### src/rtl/pea_command_scheduler_if.sv
// Handshake bundle between the PEA firing controller and its FIFOs/datapath.
// The master side is the scheduler; the slave side is the FIFO/datapath environment.
interface pea_command_scheduler_if #(
  parameter int word_size = 16,
  parameter int pw        = 10
);
  logic                   invoke;
  logic                   enable_out;
  logic                   done_out;
  logic                   busy;
  logic [word_size-1:0]   command_in;
  logic [pw-1:0]          command_pop;
  logic                   command_rd_en;
  logic [pw-1:0]          data_pop;
  logic [pw-1:0]          result_free_space;
  logic [pw-1:0]          status_free_space;
  logic                   status_wr_en;
  logic [2*word_size-1:0] status_out;
  logic [3:0]             ni_in;
  logic                   dp_start;
  logic [2:0]             dp_op;
  logic [2:0]             dp_a;
  logic [4:0]             dp_b;
  logic                   dp_done;

  modport master (
    input  invoke, command_in, command_pop, data_pop, result_free_space,
           status_free_space, ni_in, dp_done,
    output enable_out, done_out, busy, command_rd_en, status_wr_en, status_out,
           dp_start, dp_op, dp_a, dp_b
  );

  modport slave (
    output invoke, command_in, command_pop, data_pop, result_free_space,
           status_free_space, ni_in, dp_done,
    input  enable_out, done_out, busy, command_rd_en, status_wr_en, status_out,
           dp_start, dp_op, dp_a, dp_b
  );
endinterface

### src/rtl/pea_command_scheduler.sv
// PEA firing controller: pops one command per invoke, validates it, waits for FIFO
// resources (bounded), runs the datapath and writes exactly one status token.
module pea_command_scheduler #(
  parameter int word_size   = 16,
  parameter int buffer_size = 1024,
  parameter int wait_limit  = 256
) (
  input logic                    clk,
  input logic                    rst,
  pea_command_scheduler_if.master bus
);
  localparam int PW  = $clog2(buffer_size);
  localparam int WCW = (wait_limit > 2) ? $clog2(wait_limit) : 1;

  typedef enum logic [2:0] {
    S_IDLE, S_FETCH, S_LATCH, S_CHECK, S_START, S_BUSY, S_STATUS, S_DONE
  } state_t;

  state_t                 state, state_next;
  logic [word_size-1:0]   cmd_reg;
  logic [WCW-1:0]         wait_cnt;
  logic                   wait_inc;
  logic [7:0]             code_next;
  logic [2*word_size-1:0] status_reg;

  logic [7:0]             op;
  logic [4:0]             arg_b;
  logic [7:0]             err_code;
  logic                   res_ready;
  logic [PW-1:0]          b_pw, b1_pw, ni1_pw;
  logic                   enable;

  assign op     = cmd_reg[15:8];
  assign arg_b  = cmd_reg[4:0];
  assign b_pw   = PW'(arg_b);
  assign b1_pw  = PW'({1'b0, arg_b} + 6'd1);
  assign ni1_pw = PW'({1'b0, bus.ni_in} + 5'd1);
  assign enable = (bus.command_pop != '0) && (bus.status_free_space != '0);

  // Command validation; earlier checks win when several errors apply at once
  always_comb begin
    err_code = 8'h00;
    if (op < 8'h01 || op > 8'h05)
      err_code = 8'h01;
    else if ((op == 8'h02 || op == 8'h03 || op == 8'h04) && bus.ni_in == 4'hF)
      err_code = 8'h02;
    else if ((op == 8'h01 && arg_b > 5'd10) || (op == 8'h03 && arg_b == 5'd0))
      err_code = 8'h03;
  end

  always_comb begin
    res_ready = 1'b0;
    case (op)
      8'h01:   res_ready = bus.data_pop >= b1_pw;
      8'h02:   res_ready = (bus.data_pop >= PW'(1)) && (bus.result_free_space >= PW'(1));
      8'h03:   res_ready = (bus.data_pop >= b_pw) && (bus.result_free_space >= b_pw);
      8'h04:   res_ready = bus.result_free_space >= ni1_pw;
      8'h05:   res_ready = 1'b1;
      default: res_ready = 1'b0;
    endcase
  end

  always_comb begin
    state_next = state;
    code_next  = 8'h00;
    wait_inc   = 1'b0;
    case (state)
      S_IDLE:  if (bus.invoke && enable) state_next = S_FETCH;
      S_FETCH: state_next = S_LATCH;
      S_LATCH: state_next = S_CHECK;
      S_CHECK: begin
        if (err_code != 8'h00) begin
          state_next = S_STATUS;
          code_next  = err_code;
        end else if (res_ready) begin
          state_next = S_START;
        end else if (wait_cnt == WCW'(wait_limit - 1)) begin
          state_next = S_STATUS;
          code_next  = 8'h04;
        end else begin
          wait_inc = 1'b1;
        end
      end
      S_START:  state_next = S_BUSY;
      S_BUSY:   if (bus.dp_done) state_next = S_STATUS;
      S_STATUS: state_next = S_DONE;
      S_DONE:   state_next = S_IDLE;
      default:  state_next = S_IDLE;
    endcase
  end

  // The status word is loaded on entry to STATUS so it is already valid alongside status_wr_en
  always_ff @(posedge clk or posedge rst) begin
    if (rst) begin
      state      <= S_IDLE;
      cmd_reg    <= '0;
      wait_cnt   <= '0;
      status_reg <= '0;
    end else begin
      state <= state_next;
      if (state == S_LATCH) begin
        cmd_reg  <= bus.command_in;
        wait_cnt <= '0;
      end else if (wait_inc) begin
        wait_cnt <= wait_cnt + 1'b1;
      end
      if (state_next == S_STATUS && state != S_STATUS)
        status_reg <= {cmd_reg, {(word_size-8){1'b0}}, code_next};
    end
  end

  assign bus.enable_out    = enable;
  assign bus.busy          = (state != S_IDLE);
  assign bus.command_rd_en = (state == S_FETCH);
  assign bus.dp_start      = (state == S_START);
  assign bus.status_wr_en  = (state == S_STATUS);
  assign bus.done_out      = (state == S_DONE);
  assign bus.status_out    = status_reg;
  assign bus.dp_op         = cmd_reg[10:8];
  assign bus.dp_a          = cmd_reg[7:5];
  assign bus.dp_b          = cmd_reg[4:0];
endmodule

### src/flat_wrapper.sv
// flat-port wrapper written by rule: the top's interface ports become plain ports
module pea_command_scheduler_flat 
#(
  parameter int word_size   = 16,
  parameter int buffer_size = 1024,
  parameter int wait_limit  = 256
)
  (clk, rst, bus_invoke, bus_command_in, bus_command_pop, bus_data_pop, bus_result_free_space, bus_status_free_space, bus_ni_in, bus_dp_done, bus_enable_out, bus_done_out, bus_busy, bus_command_rd_en, bus_status_wr_en, bus_status_out, bus_dp_start, bus_dp_op, bus_dp_a, bus_dp_b);
  pea_command_scheduler_if #(.word_size(word_size), .pw((10))) bus_i ();
  input logic clk;
  input logic rst;
  input wire logic [$bits(bus_i.invoke)-1:0] bus_invoke;
  input wire logic [$bits(bus_i.command_in)-1:0] bus_command_in;
  input wire logic [$bits(bus_i.command_pop)-1:0] bus_command_pop;
  input wire logic [$bits(bus_i.data_pop)-1:0] bus_data_pop;
  input wire logic [$bits(bus_i.result_free_space)-1:0] bus_result_free_space;
  input wire logic [$bits(bus_i.status_free_space)-1:0] bus_status_free_space;
  input wire logic [$bits(bus_i.ni_in)-1:0] bus_ni_in;
  input wire logic [$bits(bus_i.dp_done)-1:0] bus_dp_done;
  output wire logic [$bits(bus_i.enable_out)-1:0] bus_enable_out;
  output wire logic [$bits(bus_i.done_out)-1:0] bus_done_out;
  output wire logic [$bits(bus_i.busy)-1:0] bus_busy;
  output wire logic [$bits(bus_i.command_rd_en)-1:0] bus_command_rd_en;
  output wire logic [$bits(bus_i.status_wr_en)-1:0] bus_status_wr_en;
  output wire logic [$bits(bus_i.status_out)-1:0] bus_status_out;
  output wire logic [$bits(bus_i.dp_start)-1:0] bus_dp_start;
  output wire logic [$bits(bus_i.dp_op)-1:0] bus_dp_op;
  output wire logic [$bits(bus_i.dp_a)-1:0] bus_dp_a;
  output wire logic [$bits(bus_i.dp_b)-1:0] bus_dp_b;
  assign bus_i.invoke = bus_invoke;
  assign bus_i.command_in = bus_command_in;
  assign bus_i.command_pop = bus_command_pop;
  assign bus_i.data_pop = bus_data_pop;
  assign bus_i.result_free_space = bus_result_free_space;
  assign bus_i.status_free_space = bus_status_free_space;
  assign bus_i.ni_in = bus_ni_in;
  assign bus_i.dp_done = bus_dp_done;
  assign bus_enable_out = bus_i.enable_out;
  assign bus_done_out = bus_i.done_out;
  assign bus_busy = bus_i.busy;
  assign bus_command_rd_en = bus_i.command_rd_en;
  assign bus_status_wr_en = bus_i.status_wr_en;
  assign bus_status_out = bus_i.status_out;
  assign bus_dp_start = bus_i.dp_start;
  assign bus_dp_op = bus_i.dp_op;
  assign bus_dp_a = bus_i.dp_a;
  assign bus_dp_b = bus_i.dp_b;
  pea_command_scheduler #(.word_size(word_size), .buffer_size(buffer_size), .wait_limit(wait_limit)) u_core (.clk(clk), .rst(rst), .bus(bus_i));
endmodule
### config.mk
export PLATFORM = asap7
export DESIGN_NAME = pea_command_scheduler_flat
export DESIGN_NICKNAME = d
export VERILOG_FILES = /design/src/rtl/pea_command_scheduler_if.sv /design/src/rtl/pea_command_scheduler.sv /design/src/flat_wrapper.sv
export SDC_FILE = /design/constraint.sdc
export NUM_CORES = 1
export LEC_CHECK = 0
export BUFFER_PORTS_ARGS = -buffer_cell BUFx2_ASAP7_75t_R
export CAP_MARGIN = 20
export CORE_UTILIZATION = 35
export CORNER = TC
export CTS_CLUSTER_DIAMETER = 30
export DETAILED_ROUTE_END_ITERATION = 7
export GPL_ROUTABILITY_DRIVEN = 1
export GPL_TIMING_DRIVEN = 0
export SLEW_MARGIN = 30
export SYNTH_ARGS = -nofsm -noshare
export SYNTH_HDL_FRONTEND = slang
export SYNTH_SLANG_ARGS = --single-unit
### constraint.sdc
# times in ps, capacitances in fF
create_clock -name clk -period 400 [get_ports clk]
set_input_delay 40 -clock clk [delete_from_list [all_inputs] [get_ports clk]]
set_output_delay 40 -clock clk [all_outputs]
set_load 1 [all_outputs]
### asap7_excerpts/config.mk
# From asap7/config.mk (excerpt)
# The design's config.mk overrides what is set with ?=.
export DONT_USE_CELLS          = *x1p*_ASAP7* *xp*_ASAP7*
export DONT_USE_CELLS          += SDF* ICG*
export IO_PLACER_H             ?= M4
export IO_PLACER_V             ?= M5
export PLACE_DENSITY ?= 0.60
export MIN_ROUTING_LAYER       ?= M2
export MIN_CLK_ROUTING_LAYER   ?= M4
export MAX_ROUTING_LAYER       ?= M7
### asap7_excerpts/tech.lef
# From asap7/lef/asap7_tech_1x_201209.lef (excerpt)
LAYER M2
  TYPE ROUTING ;
  DIRECTION HORIZONTAL ;
  WIDTH 0.018 ;
  PITCH 0.045 0.036 ;
END M2
LAYER M3
  TYPE ROUTING ;
  DIRECTION VERTICAL ;
  PITCH 0.036 ;
  WIDTH 0.018 ;
END M3
LAYER M4
  TYPE ROUTING ;
  DIRECTION HORIZONTAL ;
  PITCH 0.048 ;
  WIDTH 0.024 ;
END M4
LAYER M5
  TYPE ROUTING ;
  DIRECTION VERTICAL ;
  PITCH 0.048 ;
  WIDTH 0.024 ;
END M5
LAYER M6
  TYPE ROUTING ;
  DIRECTION HORIZONTAL ;
  PITCH 0.064 ;
  WIDTH 0.032 ;
END M6
LAYER M7
  TYPE ROUTING ;
  DIRECTION VERTICAL ;
  PITCH 0.064 ;
  WIDTH 0.032 ;
  TYPE ROUTING ;
  DIRECTION VERTICAL ;
END M7
# From asap7/lef/asap7sc7p5t_28_R_1x_220121a.lef (excerpt)
SITE asap7sc7p5t
  CLASS CORE ;
  SIZE 0.054 BY 0.270 ;
END asap7sc7p5t
### asap7_excerpts/setRC.tcl
# From asap7/setRC.tcl (excerpt)
# Resistance in kohm and capacitance in fF, per um of wire. Final timing uses extracted values instead.
set_layer_rc -layer M2 -resistance 4.62311E-02 -capacitance 1.84542E-01
set_layer_rc -layer M3 -resistance 3.63251E-02 -capacitance 1.53955E-01
set_layer_rc -layer M4 -resistance 2.03083E-02 -capacitance 1.89434E-01
set_layer_rc -layer M5 -resistance 1.93005E-02 -capacitance 1.71593E-01
set_layer_rc -layer M6 -resistance 1.18619E-02 -capacitance 1.76146E-01
set_layer_rc -layer M7 -resistance 1.25311E-02 -capacitance 1.47030E-01
set_wire_rc -signal -resistance 3.23151E-02 -capacitance 1.73323E-01
set_wire_rc -clock -resistance 5.13971E-02 -capacitance 1.44549E-01
### asap7_excerpts/cells.lib
/* An excerpt, not the whole library; the values are those that the flow read. Cells: for some kinds
   of gate, the type with the most total area after synthesis of run 1. Some cells of the worst
   setup path after synthesis of run 1 are included. Some of that path's arcs have their delay
   table, in full. Units and nominal conditions, the same in each file, are given once. Other cells,
   attributes and tables are omitted. */
/* asap7/lib/NLDM/asap7sc7p5t_INVBUF_RVT_TT_nldm_220122.lib.gz */
library (asap7sc7p5t_INVBUF_RVT_TT_nldm_211120) {
  delay_model : table_lookup;
  capacitive_load_unit (1,ff);
  leakage_power_unit : "1pW";
  time_unit : "1ps";
  voltage_unit : "1V";
  nom_temperature : 25;
  nom_voltage : 0.7;
  operating_conditions (PVT_0P7V_25C) {
    process : 1;
    temperature : 25;
    voltage : 0.7;
  }
  lu_table_template (delay_template_7x7_x1) {
    variable_1 : input_net_transition;
    variable_2 : total_output_net_capacitance;
  }
  cell (BUFx2_ASAP7_75t_R) {
    area : 0.0729;
    leakage_power () {
      value : 136.426;
    }
    pin (Y) {
      direction : output;
      function : "A";
    }
    pin (A) {
      direction : input;
      capacitance : 0.534279;
      rise_capacitance : 0.534279;
      fall_capacitance : 0.53423;
    }
  }
  cell (BUFx6f_ASAP7_75t_R) {
    area : 0.1458;
    pin (Y) {
      direction : output;
      function : "A";
      timing () {
        related_pin : "A";
        timing_sense : positive_unate;
        timing_type : combinational;
        cell_fall (delay_template_7x7_x1) {
          index_1 ("5, 10, 20, 40, 80, 160, 320");
          index_2 ("2.88, 5.76, 11.52, 23.04, 46.08, 92.16, 184.32");
          values ( \
            "15.8558, 18.1043, 21.8641, 28.5753, 41.4033, 66.7055, 117.228", \
            "17.6858, 19.9362, 23.7036, 30.4251, 43.2495, 68.5685, 119.083", \
            "21.2604, 23.4789, 27.2467, 33.9522, 46.7578, 72.028, 122.543", \
            "27.2737, 29.6023, 33.501, 40.2615, 53.0502, 78.4474, 128.971", \
            "35.5785, 38.1133, 42.1747, 49.1103, 61.9839, 87.2891, 137.748", \
            "46.8189, 49.6562, 54.0969, 61.3466, 74.2953, 99.6163, 150.213", \
            "62.2754, 65.5446, 70.569, 78.3292, 91.6669, 116.761, 167" \
          );
        }
      }
    }
    pin (A) {
      direction : input;
      capacitance : 1.20287;
      rise_capacitance : 1.20169;
      fall_capacitance : 1.20287;
    }
  }
  cell (INVx1_ASAP7_75t_R) {
    area : 0.04374;
    leakage_power () {
      value : 51.1588;
    }
    pin (Y) {
      direction : output;
      function : "!A";
    }
    pin (A) {
      direction : input;
      capacitance : 0.619928;
      rise_capacitance : 0.619928;
      fall_capacitance : 0.619647;
    }
  }
}
/* asap7/lib/NLDM/asap7sc7p5t_OA_RVT_TT_nldm_211120.lib.gz */
library (asap7sc7p5t_OA_RVT_TT_nldm_211120) {
  cell (OA21x2_ASAP7_75t_R) {
    area : 0.10206;
    leakage_power () {
      value : 177.822;
    }
    pin (Y) {
      direction : output;
      function : "(A1 * B) + (A2 * B)";
    }
    pin (A1) {
      direction : input;
      capacitance : 0.554684;
      rise_capacitance : 0.547145;
      fall_capacitance : 0.554684;
    }
    pin (A2) {
      direction : input;
      capacitance : 0.584891;
      rise_capacitance : 0.583924;
      fall_capacitance : 0.584891;
    }
    pin (B) {
      direction : input;
      capacitance : 0.572654;
      rise_capacitance : 0.572654;
      fall_capacitance : 0.565111;
    }
  }
}
/* asap7/lib/NLDM/asap7sc7p5t_SEQ_RVT_TT_nldm_220123.lib */
library (asap7sc7p5t_SEQ_RVT_TT_nldm_220123) {
  lu_table_template (delay_template_7x7) {
    variable_1 : input_net_transition;
    variable_2 : total_output_net_capacitance;
  }
  cell (DFFASRHQNx1_ASAP7_75t_R) {
    area : 0.37908;
    leakage_power () {
      value : 288.555;
    }
    pin (QN) {
      direction : output;
      function : "IQN";
      timing () {
        related_pin : "CLK";
        timing_sense : non_unate;
        timing_type : rising_edge;
        cell_fall (delay_template_7x7) {
          index_1 ("5, 10, 20, 40, 80, 160, 320");
          index_2 ("0.72, 1.44, 2.88, 5.76, 11.52, 23.04, 46.08");
          values ( \
            "52.3163, 58.133, 67.2161, 80.6453, 102.26, 141.037, 216.121", \
            "54.0278, 59.8579, 68.9454, 82.3745, 103.994, 142.767, 217.848", \
            "57.3852, 63.2169, 72.3062, 85.7377, 107.359, 146.133, 221.215", \
            "63.0432, 68.8819, 77.9739, 91.4094, 113.046, 151.79, 226.828", \
            "71.2421, 77.1001, 86.1947, 99.6339, 121.274, 160.028, 235.072", \
            "82.509, 88.3227, 97.4044, 110.844, 132.466, 171.227, 246.26", \
            "97.6352, 103.419, 112.47, 125.896, 147.549, 186.348, 261.403" \
          );
        }
      }
    }
    pin (CLK) {
      direction : input;
      capacitance : 0.462899;
      rise_capacitance : 0.462899;
      fall_capacitance : 0.461096;
    }
    pin (D) {
      direction : input;
      capacitance : 0.561679;
      rise_capacitance : 0.561679;
      fall_capacitance : 0.558755;
    }
    pin (RESETN) {
      direction : input;
      capacitance : 0.73979;
      rise_capacitance : 0.73979;
      fall_capacitance : 0.737324;
    }
    pin (SETN) {
      direction : input;
      capacitance : 1.07945;
      rise_capacitance : 1.07724;
      fall_capacitance : 1.07945;
    }
    ff (IQN,IQNN) {
      clear : "!SETN";
      clocked_on : "CLK";
      next_state : "!D";
      preset : "!RESETN";
    }
  }
}
/* asap7/lib/NLDM/asap7sc7p5t_SIMPLE_RVT_TT_nldm_211120.lib.gz */
library (asap7sc7p5t_SIMPLE_RVT_TT_nldm_211120) {
  cell (NAND2x1_ASAP7_75t_R) {
    area : 0.08748;
    leakage_power () {
      value : 91.2355;
    }
    pin (Y) {
      direction : output;
      function : "(!A) + (!B)";
    }
    pin (A) {
      direction : input;
      capacitance : 0.990183;
      rise_capacitance : 0.990183;
      fall_capacitance : 0.953971;
    }
    pin (B) {
      direction : input;
      capacitance : 0.990331;
      rise_capacitance : 0.988843;
      fall_capacitance : 0.990331;
    }
  }
}
==> Word-level counts from Yosys, hierarchy flattened <==
Cells that the tools add are included.
{ "classes": {"addsub": 3, "muxes": 20, "n_reduce_logical": 19, "n_lt_le_gt_ge": 9, "n_eq_ne": 16} }
{ "op_table": {"columns": ["cell", "n"], "rows": [
  ["8-bit two-way mux", 7],
  ["3-bit one-hot mux with 8 select lines", 1],
  ["10-bit by 1-bit greater-or-equal comparator with 1-bit output (second input constant)", 2],
  ["10-bit greater-or-equal comparator", 2],
  ["10-bit by 5-bit greater-or-equal comparator with 1-bit output", 2],
  ["10-bit nonzero test", 2],
  ["3-bit two-way mux", 6],
  ["8-bit by 2-bit == test with 1-bit output (second input constant)", 2],
  ["8-bit by 3-bit == test with 1-bit output (second input constant)", 2],
  ["3-bit == test (second input constant)", 5],
  ["8-bit by 1-bit adder with 8-bit output (second input constant)", 1],
  ["8-bit by 1-bit == test with 1-bit output (second input constant)", 1],
  ["8-bit == test (second input constant)", 1],
  ["8-bit by 3-bit greater-than comparator with 1-bit output (second input constant)", 1],
  ["1-bit logical AND", 8],
  ["8-bit by 1-bit less-than comparator with 1-bit output (second input constant)", 1],
  ["8-bit nonzero test", 1],
  ["5-bit by 1-bit adder with 6-bit output (second input constant)", 1],
  ["3-bit by 2-bit == test with 1-bit output (second input constant)", 2],
  ["4-bit by 1-bit adder with 5-bit output (second input constant)", 1],
  ["5-bit by 4-bit greater-than comparator with 1-bit output (second input constant)", 1],
  ["5-bit zero test", 1],
  ["1-bit one-hot mux with 5 select lines", 1],
  ["4-bit == test (second input constant)", 1],
  ["other kinds (8)", 14]
]} }
{ "totals": {"inputBits": 64, "reg_bits": 51, "out_inout_bits": 49} }

==> Longest topological paths before layout <==
Gate-level depths: netlist of run 1.
{ "depth": {"ltp_word": 11, "mapped_depth": 10, "mapped_depth_nobuf": 8} }

==> Worst setup path before layout of run 1 <==
OpenSTA, ideal clock, no wires.
{ "synth_timing": {"kind": "register -> register", "start": "reg u_core.cmd_reg[0]", "end": "reg u_core.status_reg[27] (netlist: u_core.bus.status_out[27])", "path_stages_with_launch": 10, "setup_time_ps": 18.8, "t_arrival_ps": 387.1, "n_path_buf": 2, "path_slack_ps": -5.9, "path_cell_list": "DFFASRHQNx1 > BUFx6f > OA211x2 > OA21x2 > OA211x2 > OR3x1 > OR4x2 > AOI221x1 > BUFx3 > OA21x2"} }
{ "synth_between": {"elab_chain_cells": 11, "word_cells_on_any_way": 20} }
{ "synth_rtl": {"columns": ["item", "line", "rtl"], "rows": [
  ["start, declared", "pea_command_scheduler.sv:20", "logic [word_size-1:0] cmd_reg;"],
  ["start signal, assigned", "pea_command_scheduler.sv:102", "cmd_reg <= bus.command_in;"],
  ["parallel branches: the longest is 7 deep, another holds 10-bit greater-or-equal comparator", null, null],
  ["3-bit two-way mux (*)", "pea_command_scheduler.sv:72", "if (err_code != 8'h00) begin"],
  ["3-bit one-hot mux with 8 select lines (*)", "pea_command_scheduler.sv:67", "case (state)"],
  ["3-bit == test (*)", "pea_command_scheduler.sv:107", "if (state_next == S_STATUS && state != S_STATUS)"],
  ["1-bit logical AND (*)", "pea_command_scheduler.sv:107", null],
  ["end signal, assigned", "pea_command_scheduler.sv:108", "status_reg <= {cmd_reg, {(word_size-8){1'b0}}, code_next};"],
  ["end, declared", "pea_command_scheduler.sv:24", "logic [2*word_size-1:0] status_reg;"]
]} }
Every way passes the cells marked *.
A chain may end at the register's enable or synchronous reset.

==> Worst setup path in the final report of run 1 <==
{ "layout_timing": {"start": "reg u_core.cmd_reg[1]", "end": "reg u_core.wait_cnt[3]"} }
{ "layout_between": {"elab_chain_cells": 10, "word_cells_on_any_way": 19} }
{ "layout_rtl": {"columns": ["item", "line", "rtl"], "rows": [
  ["parallel branches: the longest is 7 deep, another holds 10-bit greater-or-equal comparator", null, null],
  ["1-bit two-way mux (*)", "pea_command_scheduler.sv:72", null],
  ["1-bit two-way mux (*)", "pea_command_scheduler.sv:67", null],
  ["2-bit nonzero test (no line) (*)", null, null],
  ["end signal, assigned", "pea_command_scheduler.sv:105", "wait_cnt <= wait_cnt + 1'b1;"],
  ["end, declared", "pea_command_scheduler.sv:21", "logic [WCW-1:0] wait_cnt;"]
]} }
Marks and branches as above.

==> The excerpt's cells in the synthesized netlist of run 1 <==
{ "synth_cells_by_type": {"columns": ["lib_cell", "n", "total_area_um2"], "rows": [
  ["DFFASRHQNx1", 46, 17.438],
  ["OA21x2", 38, 3.878],
  ["NAND2x1", 39, 3.412],
  ["BUFx2", 35, 2.552],
  ["INVx1", 40, 1.750],
  ["BUFx6f", 2, 0.292],
  ["types not in the excerpt (29)", 119, 12.612],
  ["total", 319, 41.932]
]} }

==> Cell delays on the worst setup path before layout of run 1 <==
OpenSTA, ideal clock, no wires.
{ "synth_launch": {"kind": "register -> register", "launch_clock_arrival_ps": 0.0} }
{ "synth_path_arcs": {"columns": ["lib_cell", "pins", "edge_in_out", "input_transition_ps", "output_load_fF", "arc_delay_ps", "t_out_ps"], "rows": [
  ["DFFASRHQNx1", "CLK->QN", "rise->fall", 0.0, 1.20, 54.5, 54.5],
  ["BUFx6f", "A->Y", "fall->fall", 25.6, 5.97, 25.3, 79.8],
  ["OA211x2", "C->Y", "fall->fall", 11.9, 0.58, 36.9, 116.7],
  ["OA21x2", "A2->Y", "fall->fall", 12.7, 0.52, 23.7, 140.4],
  ["OA211x2", "A2->Y", "fall->fall", 8.3, 0.55, 30.0, 170.4],
  ["OR3x1", "C->Y", "fall->fall", 12.5, 2.88, 39.2, 209.6],
  ["OR4x2", "C->Y", "fall->fall", 26.1, 3.49, 55.3, 264.9],
  ["AOI221x1", "A1->Y", "fall->rise", 24.8, 6.94, 54.9, 319.8],
  ["BUFx3", "A->Y", "rise->rise", 97.3, 6.65, 42.9, 362.7],
  ["OA21x2", "A2->Y", "rise->rise", 25.7, 0.56, 24.3, 387.1]
]} }
{ "synth_path_end": {"t_arrival_ps": 387.1, "t_required_ps": 381.2, "path_slack_ps": -5.9} }

==> impl_metrics.ini, run 1 <==
[clocking]
cts_tree = built
numCtsBuffers = 5
clk_path_buf_depth = 2
cts-root-buf = BUFx4
worst_skew_pair.late_latency_ps = 59
clock-sinks = 46
clk_pin_slew_ps = 27
htreeDepth = 2

[run]
cap_viol_max_count = 0

[sta]
finalWorstSetupSlack_ps = 5.50
skew_ps = 3.92
max_slew_margin = 0.806
finalCriticalPeriod_ps = 394
worst_pin_slew_ps = 62.1
slew_violations = 0
fmax_mhz = 2530
setup_violations = 0
period_share = 0.986
finalHoldViolCount = 0
grt_setup_unrepaired = true

[route]
drc = 0
dr_wl_m3_um = 476
drt_iter0_drc = 146
drt-total-wl_um = 981
m2Wirelength_um = 352
dr_total_vias = 3517
wl_per_cell_um = 1.64
route.m4.wl_um = 88
via_per_inst = 5.88
firstDrtPassIters = 4
ant_nets = 0

[power_and_ir_drop]
pwr-share-seq = 0.287
p_sw_mw = 0.317
clock_power_share = 0.090
ir_worst_vdd_v = 0.00612
swShare = 0.390
comb_power_share = 0.623
internal_power_mw = 0.496
power-per-cell-area_nw_per_um2 = 14000
p_total_mw = 0.813
power.leakage_nw = 44.3

[grt]
grt_pass1_wl_mm = 1.54
grt_max_degree = 22
first_global_vias = 3434
grtUsageTotal = 0.0708
grt-ovfl-total = 0

[yosys]
syn_area_um2 = 41.9
async_flop_share = 1.00
synth_cell_types = 35
synth_flop_cell = DFFASRHQNx1
synth-seq-cells = 46
synth-seq-area-share = 0.416
ys_warn_count = 1
syn_area_per_cell_um2 = 0.131
synthCells = 319

[placed_design]
dp_slack_ps = -43.4
dpl.hpwl_um = 758
place_congestion = 0.515
port_buffers = 99

[floorplanning]
die_w_um = 12.9
start_util = 0.356
dieArea_um2 = 168
ios = 113
fp.dieH_um = 12.9
core_area_um2 = 118
num_rows = 40

[finish]
seq_area_um2 = 17.4
area_growth_syn_to_layout_pct = 38.4
nets = 581
fill_cells = 679
diodes = 0
drive_above_1_share = 0.492
largest_reg_flops = 19
multi_input_area_um2 = 19.5

[setup_path]
cp-start-kind = flop
crit_fanout = 8
crit_type = reg2reg
cp.arrival_ps = 437
cp-end-kind = flop
cp.required_ps = 443

[worst_hold_path]
hold_class = in2async

[run_status]
status = finished clean
==> cell type report <==
cell class	instances	area share
buffer	40	0.0563
clock buffer	6	0.0100
clock inverter	2	0.00276
inverter	40	0.0304
multi-input combinational	190	0.335
sequential	46	0.300
tap	80	0.0402
tie	59	0.0445
timing repair buffer	135	0.180
==> kinds of logic (layout without fill, tap and decap cells) <==
family,after synthesis,after routing,synth area share
and+or+nand+nor,112,112,0.250
AOI/OAI and AO/OA,74,74,0.199
xor gates and xnor gates,3,3,0.0115
DFF,46,46,0.416
other,2,59,0.00209
buffers and inverters,81,223,0.119
adders and majority gates,1,1,0.00313
==> cells in the mapped netlist (all sizes together) (2+ instances only) <==
master,number,share of area
OA22,3,0.010
OR2,9,0.019
OA21,38,0.092
INV,40,0.042
OAI21,10,0.028
AND2,7,0.015
AND3,10,0.021
NOR2,4,0.0083
NOR3,3,0.011
NAND2,39,0.081
AO22,2,0.0063
OR3,16,0.033
DFFASRHQN,46,0.42
BUF,41,0.077
XOR2,3,0.011
AND4,5,0.012
OR5,3,0.0083
AND5,4,0.011
OAI22,2,0.0070
AO21,7,0.015
OA211,6,0.017
OR4,12,0.030
==> path summary, 6_finish.rpt <==
check | endpoint | cells past startpoint | from | slack [ps]
min | u_core.cmd_reg[14] | 3 | rst | 2
min reg2reg | u_core.bus.status_out[1] | 1 | u_core.bus.status_out[1] | 56
min in group clk | u_core.state[0] | 3 | bus_dp_done | 8
max | u_core.wait_cnt[3] | 9 | u_core.cmd_reg[1] | 6
max reg2reg | u_core.wait_cnt[3] | 9 | u_core.cmd_reg[1] | 6
max in group asynchronous | u_core.cmd_reg[1] | 5 | rst | 308
==> per-layer routing <==
metal	track usage	vias to the layer above	part of all wire
M7	0	-	0
M4	0.0244	83	0.090
M5	0.0297	0	0.064
M6	0	0	0
M1	-	1389	-
M3	0.143	221	0.49
M2	0.151	1824	0.36
==> worst max-delay path, cell delays in order (launching register included) <==
cell and delay [ps]:
DFFASRHQNx1 72, BUFx6f 27, OA211x2 31, OA21x2 24
OA211x2 31, OR3x1 32, OR4x2 50, OR3x2 51
XOR2x2 39, AND2x2 19
==> what timing repair did <==
item | CTS | global route
endpoints found under the hold margin | 20 | 7
endpoints found under the setup margin | 24 | 14
hold buffers | 10 | 7
setup buffers | 9 | 6
resized for setup | 4 | 3
cloned | 1 | 1
pin swaps | 2 | 8
==> power by group through the flow <==
stage	Combinational [mW]	Sequential [mW]	Clock, mW
6_report	0.506	0.233	0.0733
3_3_place_gp	0.455	0.242	0
3_5_place_dp	0.459	0.242	0
5_1_grt	0.533	0.236	0.0796
4_1_cts	0.497	0.235	0.0750
2_1_floorplan	0.356	0.238	0
==> placed cells by master, fill, tap and decap left out, types with 4 or more instances in the layout <==
master       count
AND2x2           7
AND3x1          10
AND4x1           5
AND5x1           4
AO21x1           7
BUFx2          150
BUFx3           18
BUFx4            5
BUFx6f           4
DFFASRHQNx1     46
INVx1           39
NAND2x1         39
NOR2x1           4
OA211x2          6
OA21x2          38
OAI21x1         10
OR2x2            9
OR3x1           14
OR4x1           11
TIEHIx1         46
TIELOx1         13
==> stage by stage <==
step	util	area [µm²]	setup TNS [ps]	hold WS (ps)	std cells
3_5_place_dp	0.462	54.5	-734	53.2	557
4_1_cts	0.483	56.9	0	0.146	584
6_report	0.493	58.0	0	2.03	598
2_1_floorplan	-	44.4	-8.67	50.7	376
3_3_place_gp	0.458	54.0	-745	56.6	555
5_1_grt	0.493	58.0	-2.88	0.593	598
Power figures use the tool's default switching activity.
==> inputs of run 2 (changes only) <==
--- a/config.mk
+++ b/config.mk
@@ -5,8 +5,9 @@
 export SDC_FILE = /design/constraint.sdc
 export NUM_CORES = 1
 export LEC_CHECK = 0
-export BUFFER_PORTS_ARGS = -buffer_cell BUFx2_ASAP7_75t_R
+export BUFFER_PORTS_ARGS = -buffer_cell BUFx4_ASAP7_75t_R
 export CAP_MARGIN = 20
+export CORE_MARGIN = 1.2
 export CORE_UTILIZATION = 35
 export CORNER = TC
 export CTS_CLUSTER_DIAMETER = 30
==> run 2 against run 1 <==
Against the previous run:
- critical path depth up 3
- wire length up 5.5%
- final cell count down 3.2%
- first-iteration DRC count down 56%
- hold slack better by 1.8 ps
- power up 5.1%
- final area up 3.3%
- fmax up 0.16%
==> impl_metrics.ini, run 2 (synthesis gave the netlist of run 1 again) <==
[clocking]
cts-root-buf = BUFx4
worst_skew_pair.late_latency_ps = 58
clk_path_buf_depth = 2
clock-sinks = 46
htreeDepth = 2
clk_pin_slew_ps = 28
cts_tree = built
numCtsBuffers = 5

[grt]
first_global_vias = 3364
grt-ovfl-total = 0
grtUsageTotal = 0.0704
grt_max_degree = 23
grt_pass1_wl_mm = 1.64

[worst_hold_path]
hold_class = in2async

[run]
cap_viol_max_count = 0

[setup_path]
cp.arrival_ps = 433
r2r-start = u_core.cmd_reg[2]
cp-end-kind = flop
cp-start-kind = flop
reg2reg_slack_ps = 6
cp.required_ps = 439
crit_fanout = 9
crit_type = reg2reg
r2r_cells = 12
timing.rr.end = u_core.bus.status_out[0]

[sta]
setup_violations = 0
max_slew_margin = 0.797
holdWs_ps = 3.88
period_share = 0.985
slew_violations = 0
skew_ps = 4.60
fmax_mhz = 2540
grt_setup_unrepaired = true
finalHoldViolCount = 0
worst_pin_slew_ps = 64.9
finalCriticalPeriod_ps = 394

[floorplanning]
ios = 113
start_util = 0.367
fp.dieH_um = 13.3
dieArea_um2 = 178
core_area_um2 = 114
die_w_um = 13.3
num_rows = 39

[finish]
final_core_util = 0.525
multi_input_area_um2 = 19.5
seq_area_um2 = 17.4
largest_reg_flops = 19
drive_above_1_share = 0.477
area_growth_syn_to_layout_pct = 43.0
nets = 564
diodes = 0
final_common_cell = BUFx4
fill_cells = 645
mostFrequentLayoutCells = BUFx4 (104), DFFASRHQNx1 (46), TIEHIx1 (46)
fin_cells = 579
postLayoutCellArea_um2 = 60.0

[placed_design]
dpl.hpwl_um = 806
dpl.cell_count = 555
place_area_um2 = 57.3
port_buffers = 99
place_congestion = 0.536

[power_and_ir_drop]
swShare = 0.372
p_total_mw = 0.855
comb_power_share = 0.632
clock_power_share = 0.095
pwr-share-seq = 0.272
internal_power_mw = 0.536
power-per-cell-area_nw_per_um2 = 14300
ir_worst_vdd_v = 0.00604
power.leakage_nw = 49.4
p_sw_mw = 0.318

[route]
drt_iter0_drc = 64
route.m4.wl_um = 79
firstDrtPassIters = 2
dr_wl_m3_um = 465
via_per_inst = 5.99
wl_per_cell_um = 1.79
drt-total-wl_mm = 1.04
drc = 0
dr_total_vias = 3466
m2Wirelength_um = 410
ant_nets = 0

[run_status]
status = finished clean
-- run 2: timing repair --
action	in CTS	in global routing
gates resized for setup	6	3
setup buffers	12	3
hold endpoints to repair	3	0
cloned	1	0
hold buffers	1	0
endpoints found under the setup margin	24	20
pin swaps	3	7
-- run 2: layer usage --
metal	vias to the layer above	part of all wire	GRT usage
M5	0	0.077	0.0319
M7	-	0	0
M6	0	0	0
M1	1355	-	-
M3	203	0.45	0.133
M2	1833	0.40	0.161
M4	75	0.076	0.0204
-- run 2: metrics by stage --
step / TNS, ps / setup slack (ps)
after floorplan: -8.67 / -0.842
after global placement: -716 / -41.3
after detailed placement: -723 / -42.7
after CTS: 0 / 0.789
after global routing: -7.88 / -3.09
final: 0 / 6.14
-- run 2: power by group through the flow --
stage	Clock, mW	Sequential (mW)	Combinational, mW
3_3_place_gp	0	0.242	0.490
5_1_grt	0.0873	0.236	0.571
4_1_cts	0.0832	0.233	0.540
2_1_floorplan	0	0.238	0.356
6_report	0.0815	0.233	0.540
3_5_place_dp	0	0.242	0.494
-- run 2: final cells by class --
type                            count  area share
Buffer                             40      0.0554
Clock buffer                        7      0.0126
Clock inverter                      1     0.00195
Inverter                           40      0.0294
Multi-Input combinational cell    190       0.325
Sequential cell                    46       0.291
Tap cell                           78      0.0379
Tie cell                           59      0.0430
Timing Repair Buffer              118       0.204
-- run 2: worst max-delay path by stage --
stage                       startpoint                   endpoint  cells past startpoint
floorplan            u_core.cmd_reg[0]  u_core.bus.status_out[27]                      9
global placement    u_core.cmd_reg[15]  u_core.bus.status_out[31]                      9
detailed placement  u_core.cmd_reg[15]  u_core.bus.status_out[31]                      9
CTS                  u_core.cmd_reg[3]         u_core.wait_cnt[3]                      9
global route         u_core.cmd_reg[2]   u_core.bus.status_out[0]                     12
finish               u_core.cmd_reg[2]   u_core.bus.status_out[0]                     12
-- run 2: worst max-delay path, cell delays in order, from the launching register on --
cell,delay [ps]
DFFASRHQNx1,64
BUFx6f,24
BUFx3,22
AND4x1,18
AO21x1,19
AND5x1,31
OR3x2,45
AOI211x1,27
AOI221x1,32
BUFx6f,28
BUFx4f,24
BUFx3,23
OAI21x1,12
==> inputs of run 3 (changes only) <==
--- a/config.mk
+++ b/config.mk
@@ -14,6 +14,7 @@
 export DETAILED_ROUTE_END_ITERATION = 7
 export GPL_ROUTABILITY_DRIVEN = 1
 export GPL_TIMING_DRIVEN = 0
+export SETUP_SLACK_MARGIN = 15.0
 export SLEW_MARGIN = 30
 export SYNTH_ARGS = -nofsm -noshare
 export SYNTH_HDL_FRONTEND = slang
==> run 3 against run 2 <==
Against the previous run:
- largest power group unchanged
- hold slack gained 1.8 ps
- fmax rose by 1.6%
- sequential share of layout area is 0.88 points lower
- critical endpoint is now u_core.wait_cnt[3]
- wire length hardly changed
- global-route usage shrank 0.15 points
- non-clock buffer count increased by 8
==> impl_metrics.ini, run 3 (synthesis gave the netlist of run 1 again) <==
[route]
drt_iter0_drc = 87
drt-total-wl_mm = 1.03
wl_per_cell_um = 1.76
firstDrtPassIters = 2
drc = 0
via_per_inst = 5.98
dr_total_vias = 3510
ant_nets = 0

[clocking]
clock-sinks = 46
cts_tree = built
clk_pin_slew_ps = 28
clk_path_buf_depth = 2
htreeDepth = 2
worst_skew_pair.late_latency_ps = 58
numCtsBuffers = 5
cts-root-buf = BUFx4

[power_and_ir_drop]
pwr-share-seq = 0.258
p_sw_mw = 0.338
clock_power_share = 0.081
power-per-cell-area_nw_per_um2 = 14700
comb_power_share = 0.661
internal_power_mw = 0.570
swShare = 0.373
power.leakage_nw = 52.6
ir_worst_vdd_v = 0.00713

[sta]
period_share = 0.969
holdWs_ps = 5.72
max_slew_margin = 0.802
fmax_mhz = 2580
finalCriticalPeriod_ps = 387
worst_pin_slew_ps = 63.5
skew_ps = 4.34
grt_setup_unrepaired = true
setup_violations = 0
finalHoldViolCount = 0
slew_violations = 0

[floorplanning]
fp.dieH_um = 13.3
core_area_um2 = 114
dieArea_um2 = 178
start_util = 0.367
ios = 113
die_w_um = 13.3
num_rows = 39

[run_status]
status = finished clean

[grt]
grt_pass1_wl_mm = 1.61
first_global_vias = 3414
grt_max_degree = 23
grtUsageTotal = 0.0690
grt-ovfl-total = 0

[finish]
mostFrequentLayoutCells = BUFx4 (104), DFFASRHQNx1 (46), TIEHIx1 (46)
largest_reg_flops = 19
area_growth_syn_to_layout_pct = 47.5
final_common_cell = BUFx4
diodes = 0
drive_above_1_share = 0.499
fin_cells = 587
final_core_util = 0.541
nets = 572
fill_cells = 646

[run]
cap_viol_max_count = 0

[setup_path]
reg2reg_slack_ps = 13
r2r-start = u_core.cmd_reg[1]
cp-start-kind = flop
cp-end-kind = flop
cp.arrival_ps = 429
crit_fanout = 8
crit_type = reg2reg
cp.required_ps = 441
timing.rr.end = u_core.wait_cnt[3]
r2r_cells = 10

[placed_design]
dpl.hpwl_um = 791
place_congestion = 0.531
port_buffers = 99
dpl.cell_count = 555

[worst_hold_path]
hold_class = in2async
run 3: cell count changes in the layout (fill, tap and decap cells not counted), sizes merged:
cell	delta
BUF	+7
INV	+1
run 3: worst max path at each step:
stage / startpoint / endpoint
2_1_floorplan: u_core.cmd_reg[0] / u_core.bus.status_out[27]
3_3_place_gp: u_core.cmd_reg[15] / u_core.bus.status_out[31]
3_5_place_dp: u_core.cmd_reg[15] / u_core.bus.status_out[31]
4_1_cts: u_core.cmd_reg[0] / u_core.wait_cnt[3]
5_1_grt: u_core.cmd_reg[0] / u_core.wait_cnt[3]
6_report: u_core.cmd_reg[1] / u_core.wait_cnt[3]
run 3: worst max-delay path, stage by stage (launching register included):
cell	delay [ps]
DFFASRHQNx1	64
BUFx6f	25
OA22x2	26
AO32x1	34
MAJx2	29
OA211x2	33
OR4x2	49
OR3x1	34
BUFx6f	23
XOR2x2	33
AND2x2	19
run 3: final cells by class:
cell class / count / area (µm²) / share of cell area
inverter: 40 / 1.76 / 0.0285
clock inverter: 2 / 0.160 / 0.00259
timing repair buffer: 125 / 13.3 / 0.215
tie: 59 / 2.58 / 0.0417
sequential: 46 / 17.4 / 0.282
clock buffer: 6 / 0.583 / 0.00943
tap: 78 / 2.27 / 0.0368
multi-input combinational: 190 / 20.0 / 0.324
buffer: 41 / 3.73 / 0.0604
run 3: routing by layer:
metal	GRT usage	routed length [µm]	up-vias
M5	0.0319	80	0
M4	0.0222	77	77
M1	-	-	1371
M3	0.137	482	191
M6	0	0	0
M2	0.147	393	1871
M7	0	0	-
run 3: metrics by stage:
step	total power [mW]	setup WS, ps	TNS [ps]	area, µm²
global placement	0.731	-41.4	-681	56.8
finish	0.908	12.5	0	61.8
global route	0.947	2.44	0	61.8
CTS	0.855	11.9	0	60.1
floorplan	0.594	-0.763	-8.88	44.4
detailed placement	0.735	-42.8	-728	57.4
run 3: power by group through the flow:
stage,combinational [mW],clock (mW),sequential (mW)
floorplan,0.356,0,0.238
global placement,0.489,0,0.242
detailed placement,0.493,0,0.242
CTS,0.546,0.0752,0.234
global route,0.631,0.0784,0.237
finish,0.600,0.0740,0.234
run 3: timing repair:
action,CTS,global route
endpoints found under the setup margin,26,23
setup buffers,16,5
pin swaps,6,8
hold endpoints to repair,4,0
hold buffers,1,0
gates cloned,1,1
gates resized for setup,8,22
